`src/rtl/sentinel_mtimer.sv`:
```
// sentinel_mtimer: machine timer on the Wishbone classic data bus.
// Holds a free-running 64-bit mtime and a 64-bit mtimecmp, word addressed
// (0/1 = mtime lo/hi, 2/3 = mtimecmp lo/hi). irq is a registered mtime >= mtimecmp.
// Every access is acknowledged WAIT_STATES+1 cycles after the request is first seen.
// Optional feature macro MTIMER_SNAPSHOT_EN: a read of address 0 latches mtime[63:32]
// into a shadow that a following read of address 1 returns (tear-free 64-bit read).
module sentinel_mtimer #(
  parameter int WAIT_STATES = 0,
  parameter int PRESCALE    = 1
) (
  input  logic        clk,
  input  logic        rst_n,
  input  logic        bus__cyc,
  input  logic        bus__stb,
  input  logic        bus__we,
  input  logic [3:0]  bus__sel,
  input  logic [1:0]  bus__adr,
  input  logic [31:0] bus__dat_w,
  output logic [31:0] bus__dat_r,
  output logic        bus__ack,
  output logic        irq
);

  localparam int              PS_W    = (PRESCALE > 1) ? $clog2(PRESCALE) : 1;
  localparam logic [PS_W-1:0] PS_LAST = PS_W'(PRESCALE - 1);
  // The IDLE->WAIT edge already spends one of the wait cycles.
  localparam logic [1:0]      WS_LOAD = (WAIT_STATES > 0) ? 2'(WAIT_STATES - 1) : 2'd0;

  typedef enum logic [1:0] {IDLE, WAIT, ACK} state_t;

  state_t          state, state_nxt;
  logic [1:0]      wcnt, wcnt_nxt;
  logic            req;
  logic            commit;
  logic            wr_en;
  logic            wr_lo, wr_hi, wr_clo, wr_chi;
  logic            tick;
  logic            carry;
  logic [PS_W-1:0] pcnt;
  logic [63:0]     mtime;
  logic [63:0]     mtimecmp;
  logic [31:0]     mtime_lo_nxt;
  logic [31:0]     mtime_hi_nxt;
  logic [31:0]     rd_val;
`ifdef MTIMER_SNAPSHOT_EN
  logic [31:0]     shadow_hi;
`endif

  // Replace only the byte lanes enabled in sel.
  function automatic logic [31:0] merge_bytes(input logic [31:0] old_w,
                                              input logic [31:0] new_w,
                                              input logic [3:0]  sel);
    logic [31:0] res;
    res = old_w;
    for (int i = 0; i < 4; i++) begin
      if (sel[i]) res[8*i +: 8] = new_w[8*i +: 8];
    end
    return res;
  endfunction

  assign req      = bus__cyc && bus__stb;
  assign bus__ack = (state == ACK);
  assign tick     = (pcnt == PS_LAST);

  // A write takes effect only on the edge entering ACK and only with some byte selected.
  assign wr_en  = commit && bus__we && (bus__sel != 4'b0000);
  assign wr_lo  = wr_en && (bus__adr == 2'd0);
  assign wr_hi  = wr_en && (bus__adr == 2'd1);
  assign wr_clo = wr_en && (bus__adr == 2'd2);
  assign wr_chi = wr_en && (bus__adr == 2'd3);

  // A carry into the high half is dropped when the low half is overwritten this edge.
  assign carry = tick && (mtime[31:0] == 32'hFFFF_FFFF) && !wr_lo;

  // Bus FSM next state: count wait cycles, abort on a dropped request, single-cycle ACK.
  always_comb begin
    state_nxt = state;
    wcnt_nxt  = wcnt;
    commit    = 1'b0;
    unique case (state)
      IDLE: begin
        if (req) begin
          if (WAIT_STATES == 0) begin
            state_nxt = ACK;
            commit    = 1'b1;
          end else begin
            state_nxt = WAIT;
            wcnt_nxt  = WS_LOAD;
          end
        end
      end
      WAIT: begin
        if (!req) begin
          state_nxt = IDLE;
        end else if (wcnt == 2'd0) begin
          state_nxt = ACK;
          commit    = 1'b1;
        end else begin
          wcnt_nxt = wcnt - 2'd1;
        end
      end
      ACK:     state_nxt = IDLE;
      default: state_nxt = IDLE;
    endcase
  end

  // Bus FSM state and wait counter registers.
  always_ff @(posedge clk or negedge rst_n) begin
    if (!rst_n) begin
      state <= IDLE;
      wcnt  <= 2'd0;
    end else begin
      state <= state_nxt;
      wcnt  <= wcnt_nxt;
    end
  end

  // Next mtime halves: a write wins over the tick on its own half only.
  always_comb begin
    mtime_lo_nxt = mtime[31:0];
    mtime_hi_nxt = mtime[63:32];
    if (wr_lo)     mtime_lo_nxt = merge_bytes(mtime[31:0], bus__dat_w, bus__sel);
    else if (tick) mtime_lo_nxt = mtime[31:0] + 32'd1;
    if (wr_hi)      mtime_hi_nxt = merge_bytes(mtime[63:32], bus__dat_w, bus__sel);
    else if (carry) mtime_hi_nxt = mtime[63:32] + 32'd1;
  end

  // Read mux over the pre-edge register values.
  always_comb begin
    rd_val = 32'd0;
    unique case (bus__adr)
      2'd0: rd_val = mtime[31:0];
`ifdef MTIMER_SNAPSHOT_EN
      2'd1: rd_val = shadow_hi;
`else
      2'd1: rd_val = mtime[63:32];
`endif
      2'd2: rd_val = mtimecmp[31:0];
      2'd3: rd_val = mtimecmp[63:32];
      default: rd_val = 32'd0;
    endcase
  end

  // Prescaler: tick on PRESCALE-1, then wrap to zero.
  always_ff @(posedge clk or negedge rst_n) begin
    if (!rst_n) pcnt <= '0;
    else        pcnt <= tick ? '0 : pcnt + PS_W'(1);
  end

  // Timer and compare registers.
  always_ff @(posedge clk or negedge rst_n) begin
    if (!rst_n) begin
      mtime    <= 64'd0;
      mtimecmp <= 64'hFFFF_FFFF_FFFF_FFFF;
    end else begin
      mtime <= {mtime_hi_nxt, mtime_lo_nxt};
      if (wr_clo) mtimecmp[31:0]  <= merge_bytes(mtimecmp[31:0], bus__dat_w, bus__sel);
      if (wr_chi) mtimecmp[63:32] <= merge_bytes(mtimecmp[63:32], bus__dat_w, bus__sel);
    end
  end

  // Read data is held only for the ACK cycle of a read, zero otherwise; irq is registered.
  always_ff @(posedge clk or negedge rst_n) begin
    if (!rst_n) begin
      bus__dat_r <= 32'd0;
      irq        <= 1'b0;
    end else begin
      bus__dat_r <= (commit && !bus__we) ? rd_val : 32'd0;
      irq        <= (mtime >= mtimecmp);
    end
  end

`ifdef MTIMER_SNAPSHOT_EN
  // Capture the high half alongside every low-half read.
  always_ff @(posedge clk or negedge rst_n) begin
    if (!rst_n)                                        shadow_hi <= 32'd0;
    else if (commit && !bus__we && bus__adr == 2'd0)   shadow_hi <= mtime[63:32];
  end
`endif

endmodule

```
`config.mk`:
```
export PLATFORM = asap7
export DESIGN_NAME = sentinel_mtimer
export DESIGN_NICKNAME = d
export VERILOG_FILES = /design/src/rtl/sentinel_mtimer.sv
export SDC_FILE = /design/constraint.sdc
export NUM_CORES = 1
export LEC_CHECK = 0
export BUFFER_PORTS_ARGS = -buffer_cell BUFx2_ASAP7_75t_R
export CAP_MARGIN = 20
export CORE_MARGIN = 1
export CORE_UTILIZATION = 44
export CORNER = WC
export CTS_CLUSTER_DIAMETER = 15
export DETAILED_ROUTE_END_ITERATION = 16
export PLACE_DENSITY = 0.77
export SLEW_MARGIN = 40
export SYNTH_ARGS = -nofsm -noshare
export SYNTH_HDL_FRONTEND = slang
export SYNTH_SLANG_ARGS = --single-unit
```
`constraint.sdc`:
```
# times in ps, capacitances in fF
create_clock -name clk -period 650 [get_ports clk]
set_input_delay 130 -clock clk [delete_from_list [all_inputs] [get_ports clk]]
set_output_delay 130 -clock clk [all_outputs]
set_load 2 [all_outputs]
```
Yosys cells after proc, flatten, opt, wreduce, memory -nomap -nowiden
Index checks and enable logic that the tools add are counted.
Cells by class
  add/subtract/negate cells: 4
  order comparisons: 1
  equality and inequality tests: 17
  multiplexer cells: 19
  bitwise logic cells: 2
  reduce and logical (&&, ||, !) cells: 35
Operators with widths (count)
  $mux 32: 5
  $pmux 32 s4: 1
  $add 32x1->32 const B: 2
  $ge 64x64->1: 1
  $reduce_and 2->1: 17
  $eq 32x32->1 const B: 1
  $mux 8: 4
  $ne 2x2->1 const B: 10
  $logic_and 1x1->1: 10
  $eq 2x2->1 const B: 3
  $logic_not 2->1: 3
  $mux 2: 3
  $eq 2x1->1 const B: 2
  $mux 1: 4
  $pmux 2 s2: 1
  $reduce_bool 4->1: 1
  $ne 3x3->1 const B: 1
  $reduce_and 3->1: 1
  $logic_not 1->1: 2
  $not 1->1: 2
  $pmux 1 s2: 1
  $reduce_bool 2->1: 1
  $sub 2x1->2 const B: 1
  $add 1x1->1 const B: 1
Word-level totals
  register bits after elaboration: 166
  input bits: 43
  output and inout bits: 34
  logic and storage cells: 99

Depth between registers and ports, before layout
Gate-level depths: netlist of the first run.
  word-level depth: 11
  mapped depth: 10
  mapped depth without buffers: 7

Worst setup path before layout of the first run
OpenSTA, ideal clock, no wires.
  kind: register to register
  from: reg mtime[0]
  to: reg mtime[28]
  library setup time: 38.5 ps
  arrival: 633.9 ps
  data required time: 611.5 ps
  path slack: -22.5 ps
  stages on the path, launching flop included: 10
  path buffers: 2
  period minus slack after synthesis: 672.5 ps
  cell sequence: DFFASRHQNx1 > OR3x2 > OR5x1 > BUFx6f > OR5x2 > OR4x1 > BUFx6f > OR4x1 > OA211x2 > AOI211x1
Between the ends
  longest elaborated chain between the ends: 3
RTL lines
  start: declaration: line 40  | logic [63:0] mtime;
  start signal: assignment: line 156  | mtime <= {mtime_hi_nxt, mtime_lo_nxt};
  $add 32x1->32: line 123  | else if (tick) mtime_lo_nxt = mtime[31:0] + 32'd1;
  $mux 32: line 123
  $mux 32: line 122  | if (wr_lo) mtime_lo_nxt = merge_bytes(mtime[31:0], bus__dat_w, bus__sel);
No other way between the ends. The select of a mux whose other input is x is not followed.
A chain may end at the register's enable or synchronous reset.

Worst setup path after layout of the first run
  from: reg mtime[2]
  to: reg mtime[30]
Same word-level chain as after synthesis.

==> impl_results.md, run 1 <==
- Outcome: finished clean
- Total number of H-tree levels: 4
- WL M3: 1.84 mm
- Final Skew: between 8 and 9 ps
- Site row count: around 70
- Commonest non-fill, non-tap cells in the layout: 162 x DFFASRHQNx1, 162 x TIEHIx1, 141 x INVx1, 141 x AO21x1, 123 x BUFx2
- Max cap viols: 0
- Routed wl M4: slightly above 500 µm
- Synth Flop Type: DFFASRHQNx1
- Clock root buffer master: BUFx4
- Grt ovf: 0
- Number of I/O pins: 77
- Reg clk slew, reported paths: 24 ps
- WP data arrival: approximately 700 ps
- Peak VDD IR: around 0.0018 V
- Vias per cell: 7.89
- DRT Pass-1 Iters: 5
- Final period util: between 90% and 100%
- Number of nets in the layout: around 1500
- Post-route DRC: 0
- M2 Wirelength: between 1 and 1.5 mm
- CTS tree: built
- Pre-CTS WS: ~42 ps
- Slew Limit Fails: 0
- Gpl congestion: roughly 0.61
- Layout fillers: 1735
- Routed via count: 12300
- Fin. Hold Viols: 0
- Worst hold-check path type: input port to async pin
- Setup CP Type: flop to flop
- Die Wd: around 21 µm
- Crit-path max FO: 7
- Final core utilization: 50.8%
- Yosys warns: 1
- Unrepaired setup endpoints after global routing: false
- FFs w/ async S/R, synth: between 90% and 100%
- Post-Syn Area: 156 µm²
- Starting Density: roughly 45%
- Antenna Cells: 0
- Cell leakage power: approximately 1800 nW
- Cts bufs inserted: 17
- DR WL/cell: 2.35 µm
- Synthesized area per cell: 0.133 µm²
- # resized after CTS: 0
- #FFs+latches synth: 162
- GR Util All Layers: 10.3%
- Clock Path Buffers: 2
- Post-CTS setup buffer count: 0
- DRT Wirelength: around 3.7 mm
- DRT iter0 DRCs: a little under 400
- FMAX: between 1.5 and 2 GHz
- Dpl hpwl: 2.73 mm
- Largest net degree at the start of global routing: 71
- Number of routed nets with antenna violations: 0
- Total clock sinks: around 160
- DIE AREA: about 430 µm²
- Pwr per Cell Area: ~4400 nW/µm²
- Share of post-route cells with drive strength above 1: a little under a third
- Relative slew slack: about two fifths
- Post-synthesis sequential area ratio: about two fifths
- Die Ht: 20.8 µm
- Final Setup Violations: 0
- Final worst slack: slightly above 30 ps
- Library cells used by synthesis: 45
- First-pass GRT wire length: approximately 5.7 mm
- PortBufs: 76
- Required @ worst endpoint: 748 ps
- Area grow syn2layout: 14.0%
- Post-Synthesis Cells: approximately 1200
- Vias in the first global route: between 10000 and 15000
- Hold_buf cts: 0
- Worst skew pair latency: roughly 130 ps
- Core area: 350 µm²
- CP endpoint kind: flop
- Worst slew pin tran: around 190 ps
- Critical path launch point type: flop
- Post-layout min period: about 620 ps
-- critical path: stages (launching register included) --
cell and delay [ps]:
DFFASRHQNx1 106, OR3x2 62, OR5x1 85, OR5x2 107, OR4x1 71, BUFx2 49, OA211x2 54, INVx1 15
OA211x2 38
-- registers in the layout, summed over array words and instances, names as in the netlist --
signal,cells
bus__dat_r,32
mtime,64
irq,1
state,1
mtimecmp,64
-- worst paths after layout --
kind                                            from                       end  slack, ps  cells after the start
worst max-delay path            mtime[2]$_DFFE_PN0P_     mtime[30]$_DFFE_PN0P_         31                      8
worst min-delay path                           rst_n      state[1]$_DFFE_PN0P_         17                      1
worst max register to register  mtime[2]$_DFFE_PN0P_     mtime[30]$_DFFE_PN0P_         31                      8
worst min register to register  mtime[2]$_DFFE_PN0P_      mtime[2]$_DFFE_PN0P_         92                      1
max in group asynchronous                      rst_n  mtimecmp[12]$_DFFE_PN1P_        397                      2
min in group clk                      bus__dat_w[10]  mtimecmp[10]$_DFFE_PN1P_         38                      2
-- area by class of cell --
type | instances | area (µm²) | area share (%)
Tap cell | 138 | 4.02 | 2.26
Multi-Input combinational cell | 791 | 82.8 | 46.5
Tie cell | 162 | 7.09 | 3.98
Sequential cell | 162 | 61.4 | 34.5
Inverter | 141 | 6.17 | 3.47
Clock buffer | 25 | 4.42 | 2.48
Timing Repair Buffer | 137 | 11.5 | 6.46
Clock inverter | 7 | 0.569 | 0.320
-- logic make-up after synthesis --
family	synth area share, %
AOI/OAI and AO/OA	29.3
xor gates and xnor gates	3.70
adders and majority gates	0.420
buffers and inverters	7.60
DFF	39.3
other	0.0280
and+or+nand+nor	19.7
-- synth_stat cells (all sizes together) (10+ instances only) --
cell type | number | area, µm²
OR4 | 19 | 1.95
AND3 | 10 | 0.875
AOI21 | 10 | 1.17
AO22 | 31 | 4.07
INV | 141 | 6.17
OAI22 | 11 | 1.60
AND2 | 28 | 2.45
DFFASRHQN | 162 | 61.4
XNOR2 | 29 | 4.65
OA21 | 55 | 5.61
NAND2 | 82 | 7.17
AO21 | 141 | 12.3
BUF | 75 | 5.69
OA211 | 96 | 11.2
AND4 | 12 | 1.22
OR3 | 44 | 3.86
OAI21 | 10 | 1.17
NOR2 | 97 | 8.49
OR2 | 30 | 2.71
AO32 | 25 | 2.92
-- through the flow --
step	total power [W]	hold slack [ps]	area [µm²]	cells	setup TNS, ps
floorplan	0.000539	86.1	163	1331	-26.6
global placement	0.000584	88.4	171	1523	0
detailed placement	0.000588	91.0	172	1527	0
CTS	0.000786	18.7	177	1559	0
global route	0.000814	12.3	178	1563	0
finish	0.000791	16.6	178	1563	0
-- routing by layer --
| metal | global-route usage (%) | part of all wire, % | vias to the layer above |
|---|---|---|---|
| M7 | 0 | 0 | - |
| M6 | 0 | 0 | 0 |
| M5 | 1.93 | 2.0 | 0 |
| M4 | 2.54 | 14 | 81 |
| M3 | 21.3 | 50 | 1024 |
| M2 | 24.4 | 34 | 6787 |
| M1 | - | - | 4443 |
-- power breakdown --
group	leakage (nW)	internal (W)	switching [W]
logic	1300	0.000157	0.000123
registers	380	0.000251	0.0000580
clock network	97.2	0.000112	0.0000887
total	1770	0.000519	0.000270
Power figures use the tool's default switching activity.
==> run 2, diff against run 1 <==
--- a/config.mk
+++ b/config.mk
@@ -12,7 +12,7 @@
 export CORNER = WC
 export CTS_CLUSTER_DIAMETER = 15
 export DETAILED_ROUTE_END_ITERATION = 16
-export PLACE_DENSITY = 0.77
+export PLACE_DENSITY = 0.66
 export SLEW_MARGIN = 40
 export SYNTH_ARGS = -nofsm -noshare
 export SYNTH_HDL_FRONTEND = slang
==> run 2 against run 1 <==
Effect of this change:
- via count is 0.82% lower
- flip-flop and latch count stayed put
- die area stayed put
- final cell count is 0.45% higher
- sequential share of layout area is 0.21 points lower
- first-iteration DRC count is 18% lower
- largest cell class unchanged
- power is 1.2% higher
- combinational power hardly changed
==> impl_results.md, run 2 (synthesized netlist as in run 1, its figures left out) <==
- Post-layout min period: 624 ps (+4.48 ps)
- CP endpoint kind: flop
- Antenna Cells: 0 (unchanged)
- Placed insts: 1535 (+0.52%)
- GR Util All Layers: 10.4% (+0.094 points)
- Site row count: 69 (unchanged)
- Final Setup Violations: 0 (unchanged)
- Largest registers: mtime: 64 flops, mtimecmp: 64 flops, bus__dat_r: 32 flops
- Hold_buf cts: 0 (unchanged)
- Setup CP Type: flop to flop
- Vias in the first global route: 10500 (-1.9%)
- Clock Path Buffers: 2 (unchanged)
- Final period util: 95.9% (+0.69 points)
- FMAX: 1.60 GHz (-0.72%)
- Number of nets in the layout: 1462 (+0.48%)
- Cell leakage power: 1800 nW (+1.4%)
- Largest net degree at the start of global routing: 57 (-20%)
- First-pass GRT wire length: 5.71 mm (about the same)
- Unrepaired setup endpoints after global routing: false
- WL M3: 1.83 mm (-0.49%)
- DR WL/cell: 2.38 µm (+1.4%)
- Share of post-route cells with drive strength above 1: 31.1% (+0.34 points)
- Number of I/O pins: 77 (unchanged)
- Worst slew pin tran: 166 ps (-19.9 ps)
- Max cap viols: 0 (unchanged)
- Slew Limit Fails: 0 (unchanged)
- PortBufs: 76 (unchanged)
- Routed via count: 12200 (-0.82%)
- Total clock sinks: 162 (unchanged)
- Setup TNS: 0 ps (unchanged)
- WP data arrival: 718 ps (about the same)
- Starting Density: 44.6% (unchanged)
- Commonest non-fill, non-tap cells in the layout: 162 x DFFASRHQNx1, 162 x TIEHIx1, 141 x INVx1, 141 x AO21x1, 122 x BUFx2
- Fin. Hold Viols: 0 (unchanged)
- Crit-path max FO: 7 (unchanged)
- Critical path launch point type: flop
- Cts bufs inserted: 17 (unchanged)
- R2r endpoint: mtime[30]$_DFFE_PN0P_
- R2R cell count: 8 (unchanged)
- Grt ovf: 0 (unchanged)
- Final Non-Filler Cells: 1570 (+0.45%)
- Peak VDD IR: 0.00189 V (+3.1%)
- Post-route DRC: 0 (unchanged)
- Reg clk slew, reported paths: 27 ps (+2 ps)
- Die Ht: 20.8 µm (unchanged)
- Die Wd: 20.8 µm (unchanged)
- Pwr per Cell Area: 4470 nW/µm² (+0.58%)
- Routed wl M4: 397 µm (-21%)
- Total number of H-tree levels: 4 (unchanged)
- Final core utilization: 51.1% (+0.30 points)
- Outcome: finished clean
- DRT Pass-1 Iters: 4 (-1)
- Area grow syn2layout: 14.7%
- DIE AREA: 434 µm² (unchanged)
- Final worst slack: 26.5 ps (-4.48 ps)
- Flip-flop and latch area: 61.4 µm² (unchanged)
- Critical R2R Launch: mtime[2]$_DFFE_PN0P_
- Final total power: 0.000800 W (+1.2%)
- Footprint of the multi-input gates: 82.8 µm² (unchanged)
- DRT Wirelength: 3.74 mm (+1.8%)
- DRT iter0 DRCs: 316 (-18%)
- Core area: 350 µm² (unchanged)
- Worst hold-check path type: input port to async pin
- Required @ worst endpoint: 745 ps (-3 ps)
- Relative slew slack: 48.1% (+6.2 points)
- Gpl congestion: 0.591 (-3.0%)
- Clock root buffer master: BUFx4
- Dpl hpwl: 2.81 mm (+2.7%)
- Worst skew pair latency: 129 ps (-2 ps)
- # resized after CTS: 0 (unchanged)
- CTS tree: built
- Post-CTS setup buffer count: 0 (unchanged)
- Final Skew: 8.95 ps (+0.858 ps)
- Vias per cell: 7.79 (-1.3%)
- M2 Wirelength: 1.44 mm (+15%)
- Pre-CTS WS: 37.7 ps (-4.56 ps)
- Layout fillers: 1867 (+7.6%)
- R2R Setup Slk: 26 ps (-4 ps)
- Number of routed nets with antenna violations: 0 (unchanged)
[run 2: power breakdown]
group          internal [W]  switching, W
Sequential         0.000251     0.0000567
Clock              0.000116     0.0000941
Combinational      0.000158      0.000123
[run 2: how the worst max path moves through the flow]
stage                               startpoint                     to
after CTS                 mtime[2]$_DFFE_PN0P_  mtime[30]$_DFFE_PN0P_
after floorplan           mtime[0]$_DFFE_PN0P_  mtime[28]$_DFFE_PN0P_
after global placement    mtime[2]$_DFFE_PN0P_  mtime[30]$_DFFE_PN0P_
after detailed placement  mtime[2]$_DFFE_PN0P_  mtime[30]$_DFFE_PN0P_
after global routing      mtime[2]$_DFFE_PN0P_  mtime[30]$_DFFE_PN0P_
final                     mtime[2]$_DFFE_PN0P_  mtime[30]$_DFFE_PN0P_
[run 2: per-layer routing]
metal  vias up  GRT usage, %  part of all wire (%)
M5           0          2.05                   2.0
M4          71          2.28                    11
M3         846          20.8                    49
M2        6860          25.6                    38
M1        4457             -                     -
M7           -             0                     0
M6           0             0                     0
[run 2: cell type report]
| class | instances | area share (%) |
|---|---|---|
| multi-input cells | 791 | 46.2 |
| flip-flops and latches | 162 | 34.3 |
| repair buffers | 144 | 6.84 |
| tie cells | 162 | 3.96 |
| inverters | 141 | 3.45 |
| clock buffers | 23 | 2.48 |
| well taps | 138 | 2.25 |
| clock inverters | 9 | 0.472 |
[run 2: stage by stage]
step	hold slack, ps	area, µm²
finish	18.5	179
CTS	17.5	179
global placement	88.4	172
floorplan	86.1	163
detailed placement	91.9	173
global route	15.3	179
[run 2: critical path, cell delays in order, from the launching register on]
cell	delay (ps)
DFFASRHQNx1	106
OR3x2	64
OR5x1	86
OR5x2	107
OR4x1	72
BUFx2	49
OA211x2	53
INVx1	14
OA211x2	37
==> run 3, diff against run 2 <==
--- a/config.mk
+++ b/config.mk
@@ -5,6 +5,7 @@
 export SDC_FILE = /design/constraint.sdc
 export NUM_CORES = 1
 export LEC_CHECK = 0
+export ABC_AREA = 1
 export BUFFER_PORTS_ARGS = -buffer_cell BUFx2_ASAP7_75t_R
 export CAP_MARGIN = 20
 export CORE_MARGIN = 1
==> run 3 against run 2 <==
Effect of this change:
- critical path depth up 1
- synthesized cell count up 14%
- sequential power is 18% lower
- power decreased by 8.9%
- final cell count is 11% higher
- non-clock buffer count fell by 18
- clock skew decreased by 1.8 ps
- global-route usage increased by 0.23 points
- core utilization down 0.57 points
- largest cell class unchanged
- largest power group is now combinational logic
- highest routed layer unchanged
==> impl_results.md, run 3 <==
- Outcome: finished clean
- FFs w/ async S/R, synth: 100% (unchanged)
- Unrepaired setup endpoints after global routing: false
- Crit-path max FO: 16 (+9)
- Gpl congestion: 0.600 (+1.5%)
- Final period util: 87.0% (-8.9 points)
- Clock Path Buffers: 2 (unchanged)
- Reg clk slew, reported paths: 24 ps (-3 ps)
- Crit path largest cell delay: 112 ps (+5 ps)
- GR Util All Layers: 10.6% (+0.23 points)
- Synth Flop Type: DFFASRHQNx1
- Core area: 381 µm² (+8.8%)
- Cts bufs inserted: 17 (unchanged)
- DP Area: 185 µm² (+7.0%)
- Setup TNS: 0 ps (unchanged)
- Yosys warns: 1 (unchanged)
- Compound-cell area share of the yosys netlist: 25.0% (-4.2 points)
- Vias per cell: 7.25 (-7.0%)
- Largest family of logic cells by synthesized area: compound AO/OA/AOI/OAI gates
- Clock root buffer master: BUFx4
- Max cap viols: 0 (unchanged)
- Number of nets in the layout: 1627 (+11%)
- Final Cell Area: 193 µm² (+7.6%)
- Pwr per Cell Area: 3780 nW/µm² (-15%)
- DRT Wirelength: 3.98 mm (+6.4%)
- PortBufs: 76 (unchanged)
- Placed insts: 1697 (+11%)
- Final total power: 0.000729 W (-8.9%)
- Setup CP Type: flop to flop
- Post-route DRC: 0 (unchanged)
- Post-synthesis sequential area ratio: 36.1% (-3.2 points)
- Library cells used by synthesis: 44 (-2.2%)
- Slowest CP cell: DFFASRHQNx1
- Grt ovf: 0 (unchanged)
- Routed via count: 12600 (+3.0%)
- DRT Pass-1 Iters: 4 (unchanged)
- Synth cell count leaders: 230 x INVx1, 176 x NOR2x1, 162 x DFFASRHQNx1, 132 x NAND2x1, 127 x AO21x1
- WP data arrival: 668 ps (-51 ps)
- Number of I/O pins: 77 (unchanged)
- Antenna Cells: 0 (unchanged)
- Largest registers: mtime: 64 flops, mtimecmp: 64 flops, bus__dat_r: 32 flops
- Dpl hpwl: 3.01 mm (+7.3%)
- Largest net degree at the start of global routing: 71 (+25%)
- Total clock sinks: 162 (unchanged)
- Starting Density: 44.6% (+0.050 points)
- Peak VDD IR: 0.00140 V (-26%)
- Vias in the first global route: 11200 (+6.4%)
- Relative slew slack: 50.5% (+2.4 points)
- Simple-Gate Fraction of Synth Area: 23.8% (+4.2 points)
- Slew Limit Fails: 0 (unchanged)
- DIE AREA: 469 µm² (+8.1%)
- Required @ worst endpoint: 752 ps (+7 ps)
- Commonest non-fill, non-tap cell in the layout: INVx1
- Die Wd: 21.7 µm (+4.0%)
- Post-synthesis xor/xnor area fraction: 4.90% (+1.2 points)
- First-pass GRT wire length: 6.03 mm (+5.6%)
- Worst-path cell chain: NOR2x1 > NAND3x2 > NOR3x2 > NAND3x2 > NOR2x2 > AND2x4 > NOR2x2 > NAND2x1 > NAND2x1
- Die Ht: 21.7 µm (+4.0%)
- Final Skew: 7.12 ps (-1.83 ps)
- Layout fillers: 2078 (+11%)
- Total number of H-tree levels: 4 (unchanged)
- #FFs+latches synth: 162 (unchanged)
- Top area cells in the synthesized netlist: DFFASRHQNx1 36%, NOR2x1 9.1%, NAND2x1 6.8%
- Yosys top cell by area: DFFASRHQNx1
- CTS tree: built
- DR WL/cell: 2.29 µm (-3.8%)
- Adder-cell share of the synthesized area: 1.16% (+0.74 points)
- Share of post-route cells with drive strength above 1: 21.1% (-10 points)
- Worst slew pin tran: 158 ps (-7.70 ps)
- Critical path launch point type: flop
- Worst skew pair latency: 135 ps (+6 ps)
- # resized after CTS: 0 (unchanged)
- Post-Synthesis Cells: 1332 (+14%)
- Fin. Hold Viols: 0 (unchanged)
- FMAX: 1.77 GHz (+10%)
- Most numerous cell in the Yosys netlist: INVx1
- Number of routed nets with antenna violations: 0 (unchanged)
- Synthesized area per cell: 0.128 µm² (-4.3%)
- Final Setup Violations: 0 (unchanged)
- CP endpoint kind: flop
- Worst hold-check path type: input port to flop
- Top-area cell type share of the netlist area: 36.1% (-3.2 points)
- Area grow syn2layout: 13.3%
- Post-Syn Area: 170 µm² (+9.0%)
- DRT iter0 DRCs: 239 (-24%)
- Commonest non-fill, non-tap cells in the layout: 230 x INVx1, 176 x NOR2x1, 162 x DFFASRHQNx1, 162 x TIEHIx1, 132 x NAND2x1
- Post-layout min period: 565 ps (-58.1 ps)
- Final Non-Filler Cells: 1738 (+11%)
- Site row count: 72 (+4.3%)
- Cell leakage power: 1990 nW (+11%)
run 3: cell count changes in the layout (fill, tap and decap cells not counted), moves of 24 or more:
cell | before | now
OA211x2 | 96 | 4
INVx1 | 141 | 230
NOR2x1 | 97 | 176
OAI21x1 | 10 | 66
NAND2x1 | 82 | 132
AO22x1 | 31 | 72
OR3x1 | 43 | 7
AND3x1 | 10 | 35
OR2x2 | 27 | 3
run 3: report_power, final:
group / internal [W] / switching [W]
logic: 0.000121 / 0.000140
clock network: 0.000127 / 0.0000858
registers: 0.000212 / 0.0000411
run 3: worst max-delay path: cells and delay by family (launching register included):
| kind | cells | cell delay (ps) |
|---|---|---|
| flip-flops | 1 | 112 |
| AND/OR/NAND/NOR | 9 | 409 |
run 3: kinds of logic (layout without fill, tap and decap cells):
family,after synthesis,count (layout)
XOR/XNOR,52,52
other,1,162
AND/OR/NAND/NOR,419,419
adder cells (fa/ha/maj),15,15
flip-flops,162,162
buffers and inverters,292,393
AO/OA/AOI/OAI,391,391
run 3: final timing paths:
| path | end | startpoint | depth (start not counted) | slack (ps) |
|---|---|---|---|---|
| max reg2reg | mtime[39]$_DFFE_PN0P_ | mtime[4]$_DFFE_PN0P_ | 9 | 85 |
| max in group asynchronous | mtimecmp[59]$_DFFE_PN1P_ | rst_n | 5 | 385 |
| max | mtime[39]$_DFFE_PN0P_ | mtime[4]$_DFFE_PN0P_ | 9 | 85 |
| min reg2reg | mtime[17]$_DFFE_PN0P_ | mtime[17]$_DFFE_PN0P_ | 1 | 100 |
| min | mtime[18]$_DFFE_PN0P_ | bus__dat_w[18] | 3 | 27 |
| min in group asynchronous | bus__dat_r[17]$_DFF_PN0_ | rst_n | 3 | 36 |
run 3: per-layer routing:
layer	GRT usage, %	vias to the layer above	routed length (µm)
M7	0	-	0
M6	0	0	0
M5	2.12	0	71
M4	3.27	73	409
M3	21.8	773	2000
M2	24.6	7097	1500
M1	-	4656	-
run 3: stage by stage:
step | hold WS (ps) | worst slack [ps] | util (%)
CTS | 9.55 | 83.5 | 50.0
global placement | 95.2 | 54.4 | 48.5
floorplan | 87.2 | 130 | -
detailed placement | 98.7 | 47.0 | 48.7
finish | 27.2 | 84.6 | 50.6
global route | 13.2 | 54.2 | 50.6
run 3: layout make-up:
cell class | count | area, µm² | area share [%]
Multi-Input combinational cell | 877 | 93.4 | 48.5
Tap cell | 144 | 4.20 | 2.18
Inverter | 238 | 10.6 | 5.50
Clock buffer | 27 | 5.10 | 2.65
Clock inverter | 2 | 0.146 | 0.0757
Tie cell | 162 | 7.09 | 3.68
Timing Repair Buffer | 126 | 10.7 | 5.55
Sequential cell | 162 | 61.4 | 31.9
run 3: timing repair:
| item | CTS | global route |
|---|---|---|
| setup buffers | 0 | 0 |
| hold buffers | 0 | 2 |
| endpoints found under the hold margin | 0 | 1 |
